### config.mk
export PLATFORM = ihp-sg13g2
export DESIGN_NAME = pc_fetch_ctrl
export DESIGN_NICKNAME = d
export VERILOG_FILES = /design/src/rtl/pc_fetch_ctrl.sv
export SDC_FILE = /design/constraint.sdc
export NUM_CORES = 1
export LEC_CHECK = 0
export BUFFER_PORTS_ARGS = -buffer_cell sg13g2_buf_2
export CORE_MARGIN = 25
export CORE_UTILIZATION = 43
export CTS_CLUSTER_SIZE = 7
export DETAILED_ROUTE_END_ITERATION = 8
export PLACE_DENSITY = 0.85
export SLEW_MARGIN = 20
export SYNTH_ARGS = -nofsm -noshare
export SYNTH_HDL_FRONTEND = slang
export SYNTH_SLANG_ARGS = --single-unit
### constraint.sdc
create_clock -name clk_i -period 3.6 [get_ports clk_i]
set_clock_uncertainty 0.2 [all_clocks]
set_input_delay 0.54 -clock clk_i [delete_from_list [all_inputs] [get_ports clk_i]]
set_output_delay 0.54 -clock clk_i [all_outputs]
set_load 0.005 [all_outputs]
### src/rtl/pc_fetch_ctrl.sv
// Y86-64 program counter and fetch sequencer: issues one instruction-memory read
// per instruction, holds the window for decode and loads the next PC on commit.
module pc_fetch_ctrl #(
  parameter logic [63:0] RESET_PC     = 64'h0,
  parameter int unsigned INSTR_W      = 80,
  parameter logic [31:0] RETIRED_INIT = 32'h0
) (
  input  logic               clk_i,
  input  logic               rst_i,
  output logic               imem_req_o,
  output logic [63:0]        imem_addr_o,
  input  logic               imem_ready_i,
  input  logic               imem_rsp_valid_i,
  input  logic [INSTR_W-1:0] imem_rdata_i,
  input  logic               imem_err_i,
  output logic               instr_valid_o,
  output logic [INSTR_W-1:0] instr_o,
  output logic [63:0]        pc_o,
  input  logic               commit_i,
  input  logic [63:0]        next_pc_i,
  output logic               halted_o,
  output logic               err_o,
  output logic [31:0]        retired_cnt_o
);

  localparam int unsigned XLEN  = 64;
  localparam int unsigned CNT_W = 32;
  localparam logic [3:0]  IHALT     = 4'h0;
  localparam logic [3:0]  ICODE_MAX = 4'hB;

  typedef enum logic [2:0] {
    S_REQ  = 3'd0,
    S_WAIT = 3'd1,
    S_HOLD = 3'd2,
    S_HALT = 3'd3,
    S_ERR  = 3'd4
  } state_t;

  state_t               state, state_nxt;
  logic                 req, req_nxt;
  logic                 valid, valid_nxt;
  logic                 halted, halted_nxt;
  logic                 err, err_nxt;
  logic [XLEN-1:0]      pc, pc_nxt;
  logic [INSTR_W-1:0]   instr, instr_nxt;
  logic [CNT_W-1:0]     cnt, cnt_nxt;
  logic [3:0]           icode;

  assign icode = instr[7:4];

  // State and output registers; flag outputs are pre-decoded from the next state
  always_ff @(posedge clk_i) begin
    if (rst_i) begin
      state  <= S_REQ;
      req    <= 1'b0;
      valid  <= 1'b0;
      halted <= 1'b0;
      err    <= 1'b0;
      pc     <= RESET_PC;
      instr  <= '0;
      cnt    <= RETIRED_INIT;
    end else begin
      state  <= state_nxt;
      req    <= req_nxt;
      valid  <= valid_nxt;
      halted <= halted_nxt;
      err    <= err_nxt;
      pc     <= pc_nxt;
      instr  <= instr_nxt;
      cnt    <= cnt_nxt;
    end
  end

  // Next-state and next-register logic
  always_comb begin
    state_nxt = state;
    pc_nxt    = pc;
    instr_nxt = instr;
    cnt_nxt   = cnt;

    unique case (state)
      S_REQ: begin
        // req is low for the first cycle out of reset, so no accept then
        if (req && imem_ready_i) begin
          state_nxt = S_WAIT;
        end
      end
      S_WAIT: begin
        if (imem_rsp_valid_i) begin
          if (imem_err_i) begin
            state_nxt = S_ERR;
          end else begin
            instr_nxt = imem_rdata_i;
            state_nxt = S_HOLD;
          end
        end
      end
      S_HOLD: begin
        if (commit_i) begin
          cnt_nxt = cnt + CNT_W'(1);
          if (icode == IHALT) begin
            state_nxt = S_HALT;
          end else if (icode > ICODE_MAX) begin
            state_nxt = S_ERR;
          end else begin
            pc_nxt    = next_pc_i;
            state_nxt = S_REQ;
          end
        end
      end
      S_HALT: state_nxt = S_HALT;
      S_ERR:  state_nxt = S_ERR;
      default: state_nxt = S_ERR;
    endcase

    req_nxt    = (state_nxt == S_REQ);
    valid_nxt  = (state_nxt == S_HOLD);
    halted_nxt = (state_nxt == S_HALT);
    err_nxt    = (state_nxt == S_ERR);
  end

  assign imem_req_o    = req;
  assign imem_addr_o   = pc;
  assign instr_valid_o = valid;
  assign instr_o       = instr;
  assign pc_o          = pc;
  assign halted_o      = halted;
  assign err_o         = err;
  assign retired_cnt_o = cnt;

endmodule

==> impl_results.md, run 1 <==
* RSZ-0062 raised after global routing: false
* Layout area overhead at 40.46%
* Metal3 Use GR at 0.1296
* Num CTS Buffers at 49
* Hpwl dp at 35100 um
* Antenna viol nets, final at 0
* Setup ws final at 1629 ps
* #FFs+latches synth at 182
* Slowest stage delay, CP at 620 ps
* Resize count post-CTS at 0
* Finished Layout Cells at 1485
* Cell area after synthesis at 14890 sq um
* Total congestion overflow at 0
* Initial antenna violation count at 0
* Core ar. at 33620 sq um
* Final Hold Slack at 96.22 ps
* Worst-skew pair later-pin latency at 370 ps
* Switching share of total power at 0.1534
* Vias at 7731
* Pleak at 922.8 nW
* Vias/cell at 5.206
* Gate Count Post-Synth at 898
* Post-CTS setup buffer count at 0
* Port Buf Inserts at 393
* # rows at 48
* Initial Util at 0.4431
* Routed WL at 42010 um
* Cell variety after synth at 31
* Max clock buf depth at 3
* Final setup vio count at 0
* First drt pass iteration count at 5
* Max-cap violation count at 0
* Post-synthesis sequential area ratio at 0.5986
* CTS tree: built
* Hold Path End: instr_o[37]
* R2r setup slk at 1630 ps
* CP Data Arrival Time at 2010 ps
* Number of I/O pins at 394
* Util after Layout at 0.6223
* Final GP Congestion at 0.6183
* Worst-path clk slew at 30 ps
* Share of layout cells above drive strength 1 at 0.3024
* Crit Path Category: register to register
* PwrDens at 236.6 nW/um^2
* Worst slew pin tran at 767.5 ps
* Sequential power share at 0.564
* Die ar. at 55750 sq um
* Metal4 Use GR at 0.001893
* Starting DRC count in detailed routing at 543
* Sw power at 0.7593 mW
* Yosys top cell area share at 0.5986
* Tot GR Track Use at 0.09670
* Power, Total at 4.950 mW
* Crit Path Max Fanout at 8
* Most common cell after layout, fill and taps aside: buf_2
* First-pass GRT wire length at 60000 um
* Clock sink total at 182
* Worst-path cell chain: nand2_1, nor4_1, buf_1, buf_1, nand2_1, a21oi_1
* VDD IR max at 0.005222 V
* Worst hold path type: register to register
* Int Power at 4.189 mW
* CP Launch Type: register
* Nets@finish at 1627
* Failing checks: fanout limit
* Root Buffer: buf_8
* FILL cells at 1726
* Max-fanout violation count at 1
* GR peak layer: Metal2
* DP Worst Slack at 1298 ps
* Worst reg2reg startpoint: state[0]
* Tap cells at 0
* Slowest CP cell: nor4_1
* Wire length per cell at 28.29 um
* H-tree depth at 5
* Max-slew headroom at 0.6939
* Vias in the first global route at 7744
* GR Layer Usage Metal2 at 0.2711
* Period minus WS final at 1971 ps
* Final period util at 0.5476
* Hold Startpoint: instr_o[37]
* CTS Hold Bufs at 0
* Diodes inserted at 0
* Status: complete, but fails checks
* Post-synth top area cell: dfrbpq_1
* Worst reg2reg path depth at 6
* Cell total after placement at 1426
* Worst EP required at 3640 ps
* Largest net degree at the start of global routing at 17
* Logic pwr share at 0.038
* Clk pwr share at 0.398
* Die W at 236.1 um
* Max frequency at 507.3 MHz
* CP Capture Type: register
* Slew Viols, Final at 0
* Die height at 236.1 um
* Synth warn at 1
* Hold path cells at 2
* Syn Area/Cell at 16.59 sq um
* Final hold viol count at 0
* Design Area, Final at 20920 sq um
* Capture point of the worst reg-to-reg path: instr_o[73]
* DRC viols at 0
* Synth area leaders: dfrbpq_1 60%, nand2_1 15%, a21oi_1 9.4%
* Fin Setup TNS at 0 ps
* Most frequent cells in the layout: 393 x buf_2, 299 x nand2_1, 182 x dfrbpq_1, 182 x tiehi, 154 x a21oi_1
* Area after DPL at 19360 sq um
[cell usage after synthesis]
cell type,count
a21o_1,1
a21oi_1,154
a221oi_1,2
and2_1,7
and3_1,2
buf_1,110
buf_2,12
buf_4,1
buf_8,3
dfrbpq_1,182
inv_1,7
nand2_1,299
nand2b_1,1
nand2b_2,1
nand3_1,9
nand4_1,17
nor2_1,33
nor2_2,2
nor2b_1,2
nor3_1,4
nor4_1,3
nor4_2,2
o21ai_1,8
or2_1,1
or2_2,1
or3_1,6
or3_2,1
or4_1,1
tiehi,1
xnor2_1,6
xor2_1,19
[worst max-delay path: cells and delay by family, from the launching register on]
kind,cells,cell delay [ps]
AOI/OAI and AO/OA,1,80
and+or+nand+nor,3,860
DFF,1,210
buffers and inverters,2,490
[final cells by class]
type	instances	area, sq um	share of cell area
flip-flops and latches	182	8916	0.4262
clock inverters	10	54.43	0.002602
clock buffers	49	1504	0.07190
repair buffers	473	4146	0.1982
tie cells	182	1321	0.06314
inverters	7	38.10	0.001821
multi-input cells	582	4941	0.2362
[power by group through the flow]
stage | Combinational [mW] | Sequential [mW] | Clock (mW)
2_1_floorplan | 0.0816 | 2.81 | 0
3_3_place_gp | 0.181 | 2.82 | 0
3_5_place_dp | 0.184 | 2.82 | 0
4_1_cts | 0.185 | 2.79 | 2.00
5_1_grt | 0.210 | 2.79 | 2.09
6_report | 0.189 | 2.79 | 1.97
[layer usage]
layer	up-vias	share of wire	routed length [um]
Metal1	3996	-	-
Metal4	0	0.038	1591
Metal5	-	0	0
Metal3	199	0.38	15840
Metal2	3536	0.59	24580
[flip-flops by register name, indices dropped and copies added, names as in the netlist]
name	count
state	3
imem_req_o	1
instr_o	80
imem_addr_o	64
retired_cnt_o	32
halted_o	1
instr_valid_o	1
[cell families (layout without fill, tap and decap cells)]
kind of cell / count (synthesis) / in the layout / share of synthesized area
AOI/OAI and AO/OA: 165 / 165 / 0.1015
xor gates and xnor gates: 25 / 25 / 0.02436
buffers and inverters: 133 / 539 / 0.06919
other: 1 / 182 / 0.0004873
and+or+nand+nor: 392 / 392 / 0.2059
DFF: 182 / 182 / 0.5986
[worst max-delay path by stage]
stage | endpoint | from | cells past startpoint
2_1_floorplan | retired_cnt_o[22] | commit_i | 7
3_3_place_gp | instr_o[54] | imem_rsp_valid_i | 7
3_5_place_dp | instr_o[66] | imem_rsp_valid_i | 7
4_1_cts | instr_o[73] | state[0] | 6
5_1_grt | retired_cnt_o[22] | state[2] | 6
6_report | instr_o[73] | state[0] | 6
Note: power is estimated with default switching activity, not from simulation.
==> run 2, diff against run 1 <==
- ABC_AREA: default -> 1
- clock period: 3.6 -> 1.86 ns (I/O delays scaled with it)
==> impl_results.md, run 2 <==
* Status: complete, but fails checks
* Failing checks: fanout limit
* Crit Path Max Fanout at 4 (-4)
* Slowest CP cell: dlygate4sd3_1
* Synth Flop Type: dfrbpq_1
* Hold path cells at 4 (+2)
* Initial Util at 0.4389 (-0.004196)
* Buf/Inv on CP at 3 (+1)
* Number of cells on the critical path at 11 (+5)
* Crit Path Category: input port to register
* Cell area after synthesis at 14600 sq um (-2.0%)
* CP Launch Type: input port
* Max-slew headroom at 0.9056 (+0.2117)
* Worst reg2reg startpoint: state[2]
* VDD IR max at 0.007084 V (+36%)
* First drt pass iteration count at 5 (unchanged)
* Crit path max-delay family: simple AND/OR/NAND/NOR gates
* Max reg flops at 80 (unchanged)
* Final hold viol count at 0 (unchanged)
* # rows at 48 (unchanged)
* Initial antenna violation count at 0 (unchanged)
* Tap cells at 0 (unchanged)
* Setup ws final at 71.59 ps (-1557 ps)
* #FFs+latches synth at 182 (unchanged)
* Top-count cell post-synth: dfrbpq_1
* CTS tree: built
* Routed WL at 50430 um (+20%)
* Mux contribution to synthesized area at 0 (unchanged)
* Nets@finish at 1813 (+11%)
* H-tree depth at 5 (unchanged)
* Worst-path cell chain: dlygate4sd3_1, buf_2, inv_1, nor3_2, nand4_1, nor3_2, nand3_1, nor3_2, nand2_2, nand2_2, nor2b_2
* CP Capture Type: register
* Final Hold Slack at 33.31 ps (-62.91 ps)
* Worst EP required at 1900 ps (-1740 ps)
* Starting DRC count in detailed routing at 712 (+31%)
* Cell variety after synth at 22 (-29%)
* DP Worst Slack at 76.80 ps (-1221 ps)
* Synth warn at 1 (unchanged)
* Final GP Congestion at 0.6455 (+4.4%)
* Wire length per cell at 30.18 um (+6.7%)
* Post-synth top area cell: dfrbpq_1
* Largest net degree at the start of global routing at 17 (unchanged)
* Final period util at 0.9615
* Die height at 234.3 um (-0.78%)
* Die ar. at 54880 sq um (-1.6%)
* Xor/xnor share of the synthesized area at 0 (-0.02436)
* Max-cap violation count at 0 (unchanged)
* Max frequency at 559.2 MHz
* Most frequent cells in the layout: 403 x buf_2, 188 x inv_1, 182 x dfrbpq_1, 182 x tiehi, 156 x a21oi_1
* Root Buffer: buf_8
* First-pass GRT wire length at 71700 um (+20%)
* Crit path to: retired_cnt_o[30]
* R2r setup slk at 160 ps (-1470 ps)
* CP Data Arrival Time at 1830 ps (-180 ps)
* Post-synth top cells: 182 x dfrbpq_1, 178 x inv_1, 156 x a21oi_1
* Fin Setup TNS at 0 ps (unchanged)
* Max-fanout violation count at 1 (unchanged)
* Worst-path clk slew at 30 ps (about the same)
* Capture point of the worst reg-to-reg path: retired_cnt_o[30]
* Share of layout cells above drive strength 1 at 0.2843 (-0.01810)
* Number of I/O pins at 394 (unchanged)
* Yosys top cell area share at 0.6107 (+0.01205)
* Post-synthesis sequential area ratio at 0.6107 (+0.01205)
* Layout area overhead at 60.51%
* Slew Viols, Final at 0 (unchanged)
* Period minus WS final at 1788 ps
* Gate Count Post-Synth at 911 (+1.4%)
* Port Buf Inserts at 393 (unchanged)
* Die W at 234.3 um (-0.78%)
* Simple-Gate Fraction of Synth Area at 0.07369 (-0.1322)
* Worst-skew pair later-pin latency at 360 ps (about the same)
* Most common cell after layout, fill and taps aside: buf_2
* Slowest stage delay, CP at 360 ps (-260 ps)
* Tot GR Track Use at 0.1176 (+0.02089)
* Hpwl dp at 34160 um (-2.7%)
* Core ar. at 33270 sq um (-1.0%)
* Post-synthesis compound-gate area fraction at 0.1889 (+0.08742)
* Final setup vio count at 0 (unchanged)
* Largest family of logic cells by synthesized area: compound AO/OA/AOI/OAI gates
* Max clock buf depth at 3 (unchanged)
* Worst reg2reg path depth at 10 (+4)
* Diodes inserted at 0 (unchanged)
* Vias at 9105 (+18%)
* Vias in the first global route at 8839 (+14%)
* Clock sink total at 182 (unchanged)
* Pleak at 843.3 nW (-8.6%)
* CP startpoint: commit_i
* Synth area leaders: dfrbpq_1 61%, a21oi_1 9.7%, o21ai_1 9.2%
* DRC viols at 0 (unchanged)
* PwrDens at 427.2 nW/um^2 (+81%)
* Total congestion overflow at 0 (unchanged)
* Worst slew pin tran at 236.7 ps (-530.8 ps)
* Antenna viol nets, final at 0 (unchanged)
* Syn Area/Cell at 16.03 sq um (-3.4%)
* Worst hold path type: input port to register
* Num CTS Buffers at 49 (unchanged)
* Cell repeated most along the worst path: nor3_2
* Vias/cell at 5.449 (+4.7%)
## run 2: worst min-delay path, delay by kind of cell
kind,cells,cell delay (ps)
buffers and inverters,1,60
AND/OR/NAND/NOR,2,150
AO/OA/AOI/OAI,1,70
## run 2: worst min-delay path by stage
stage                              endpoint  slack [ps]              from
final                              state[0]          30  imem_rsp_valid_i
after global routing      retired_cnt_o[12]          40             rst_i
after CTS                 retired_cnt_o[10]           2             rst_i
after detailed placement        instr_o[75]          80       instr_o[75]
after global placement           instr_o[9]          70        instr_o[9]
after floorplan                  instr_o[0]          70        instr_o[0]
## run 2: what timing repair did
item | 4_1_cts | 5_1_grt
setup buffers | 0 | 6
hold endpoints to repair | 145 | 0
gates resized for setup | 0 | 0
setup endpoints to repair | 0 | 4
hold buffers | 145 | 0
## run 2: final cells by class
type / count / area [sq um]
tie: 182 / 1321
clock buffer: 49 / 1504
timing repair buffer: 637 / 6811
fill: 1373 / 9834
clock inverter: 10 / 54.43
inverter: 181 / 994.3
sequential: 182 / 8916
multi-input combinational: 430 / 3834
## run 2: logic make-up after synthesis
group                  after synthesis
and+or+nand+nor                    126
other                                1
DFF                                182
AOI/OAI and AO/OA                  304
buffers and inverters              298
## run 2: per-stage QoR
step             util  power, mW  area [sq um]  cells
2_1_floorplan       -      5.687         15910   1092
3_3_place_gp   0.5851      5.941         19460   1461
3_5_place_dp   0.5851      5.957         19460   1461
4_1_cts        0.7031      9.973         23390   1665
5_1_grt        0.7044      10.28         23430   1671
6_report       0.7044      10.01         23430   1671
## run 2: power by group
group	internal (mW)	switching [mW]
sequential	5.42	0.0367
clock	2.57	1.29
combinational	0.371	0.318
## run 2: layer usage
layer / global-route usage / routed length (um) / up-vias
Metal3: 0.1597 / 19560 / 507
Metal4: 0.01808 / 4473 / 2
Metal5: 0 / 30 / -
Metal1: - / - / 4350
Metal2: 0.3113 / 26360 / 4246
==> run 3, diff against run 2 <==
- CORE_ASPECT_RATIO: default -> 0.9
==> impl_results.md, run 3 (same netlist as run 2, synthesis figures left out) <==
* Cell repeated most along the worst path: nor3_2
* First-pass GRT wire length at 72400 um (+0.98%)
* Area after DPL at 19360 sq um (-0.55%)
* Tot GR Track Use at 0.1179 (+0.0003473)
* Routed WL at 51260 um (+1.7%)
* Finished Layout Cells at 1668 (-0.18%)
* Num CTS Buffers at 49 (unchanged)
* Initial antenna violation count at 0 (unchanged)
* GR Layer Usage Metal2 at 0.3109 (-0.0004414)
* DRC viols at 0 (unchanged)
* RSZ-0062 raised after global routing: true
* CP Launch Type: input port
* Vias in the first global route at 8861 (+0.25%)
* Final period util at 1.017 (+0.05527)
* Total congestion overflow at 0 (unchanged)
* First drt pass iteration count at 5 (unchanged)
* Most frequent cells in the layout: 400 x buf_2, 188 x inv_1, 182 x dfrbpq_1, 182 x tiehi, 156 x a21oi_1
* Diodes inserted at 0 (unchanged)
* PwrDens at 428.9 nW/um^2 (+0.39%)
* Worst reg2reg path depth at 11 (+1)
* Cell total after placement at 1460 (-0.068%)
* Worst hold path type: input port to register
* Hpwl dp at 33760 um (-1.2%)
* Die height at 224.8 um (-4.0%)
* Pleak at 835.0 nW (-0.99%)
* H-tree depth at 5 (unchanged)
* Port Buf Inserts at 393 (unchanged)
* Max frequency at 528.8 MHz (-5.4%)
* DP Worst Slack at 150.2 ps (+73.45 ps)
* CP Capture Type: register
* Max-cap violation count at 0 (unchanged)
* Status: complete, but fails checks
* Layout area overhead at 59.81%
* Core ar. at 32900 sq um (-1.1%)
* Max clock buf depth at 3 (unchanged)
* VDD IR max at 0.006437 V (-9.1%)
* Util after Layout at 0.7091 (+0.004719)
* Die W at 244.2 um (+4.3%)
* Root Buffer: buf_8
* Initial Util at 0.4437 (+0.004864)
* CTS tree: built
* Nets@finish at 1810 (-0.17%)
* # rows at 45 (-6.3%)
* Setup ws final at -31.21 ps (-102.8 ps)
* Metal3 Use GR at 0.1634 (+0.003681)
* Starting DRC count in detailed routing at 772 (+8.4%)
* Final Hold Slack at 30.56 ps (-2.749 ps)
* Tap cells at 0 (unchanged)
* Final setup vio count at 1 (+1)
* Most common cell after layout, fill and taps aside: buf_2
* GR peak layer: Metal2
* Max reg flops at 80 (unchanged)
* Clock sink total at 182 (unchanged)
* Worst-path cell chain: dlygate4sd3_1, buf_2, inv_1, nor3_2, nand4_1, buf_1, nor3_2, nand3_1, nor3_2, nand2_2, nand2_2, nor2b_2
* Slowest CP cell: dlygate4sd3_1
* Metal4 Use GR at 0.01308 (-0.005001)
* Worst-path clk slew at 30 ps (about the same)
* Crit Path Max Fanout at 4 (unchanged)
* Max-fanout violation count at 1 (unchanged)
* Worst-skew pair later-pin latency at 370 ps (about the same)
* Largest net degree at the start of global routing at 17 (unchanged)
* Antenna viol nets, final at 0 (unchanged)
* Design Area, Final at 23330 sq um (-0.43%)
* Vias/cell at 5.565 (+2.1%)
* Worst slew pin tran at 249.5 ps (+12.72 ps)
* Final GP Congestion at 0.6193 (-4.1%)
* Share of layout cells above drive strength 1 at 0.2794 (-0.004884)
* Max-slew headroom at 0.9005 (-0.005073)
* Crit Path Category: input port to register
* Period minus WS final at 1891 ps (+102.8 ps)
* Vias at 9283 (+2.0%)
* Slew Viols, Final at 0 (unchanged)
* Wire length per cell at 30.73 um (+1.8%)
* Die ar. at 54910 sq um (about the same)
* Slowest stage delay, CP at 360 ps (about the same)
* CP Data Arrival Time at 1940 ps (+110 ps)
* Failing checks: fanout limit, setup timing
* Final hold viol count at 0 (unchanged)
* Number of I/O pins at 394 (unchanged)
* Hold path cells at 4 (unchanged)
* Worst EP required at 1910 ps (about the same)
==> run 3: cell count changes in the layout (fill, tap and decap cells not counted) <==
cell           change
buf_1              +6
buf_2              -3
buf_8              -4
nor2_2             +1
nor2_1             -1
dlygate4sd3_1      +1
buf_4              -3
==> run 3: where the power goes <==
group          switching (mW)  internal, mW  total [mW]
logic                   0.323         0.363       0.686
registers              0.0371          5.42        5.46
clock network            1.29          2.57        3.86
total                    1.65          8.36        10.0
==> run 3: metrics by stage <==
stage	total power, mW	setup TNS (ps)
floorplan	5.687	0
finish	10.01	-31.21
detailed placement	5.943	0
global route	10.24	-248.6
global placement	5.930	0
CTS	9.950	0
==> run 3: final timing paths <==
check	from	to	slack [ps]
setup reg to reg	state[2]	retired_cnt_o[30]	90
hold reg to reg	instr_o[23]	instr_o[23]	90
setup / recovery	commit_i	retired_cnt_o[30]	-30
hold / removal	imem_ready_i	state[0]	30
==> run 3: what timing repair did <==
| item | CTS | global route |
|---|---|---|
| hold buffers | 146 | 0 |
| hold endpoints to repair | 146 | 0 |
| endpoints found under the setup margin | 0 | 6 |
| setup buffers | 0 | 3 |
| gates resized for setup | 0 | 1 |
==> run 3: final cells by class <==
| class | instances | area, sq um |
|---|---|---|
| Inverter | 181 | 994.3 |
| Tie cell | 182 | 1321 |
| Clock inverter | 10 | 54.43 |
| Timing Repair Buffer | 634 | 6706 |
| Clock buffer | 49 | 1504 |
| Fill cell | 1314 | 9571 |
| Multi-Input combinational cell | 430 | 3837 |
| Sequential cell | 182 | 8916 |
==> run 3: per-layer routing <==
| metal | wire, um | part of all wire |
|---|---|---|
| Metal2 | 27040 | 0.53 |
| Metal3 | 20290 | 0.40 |
| Metal4 | 3925 | 0.077 |
| Metal5 | 15 | 0.00029 |
==> run 3: worst max-delay path, delay by kind of cell <==
kind	cells	cell delay, ps
buffers and inverters	4	640
AND/OR/NAND/NOR	8	1040
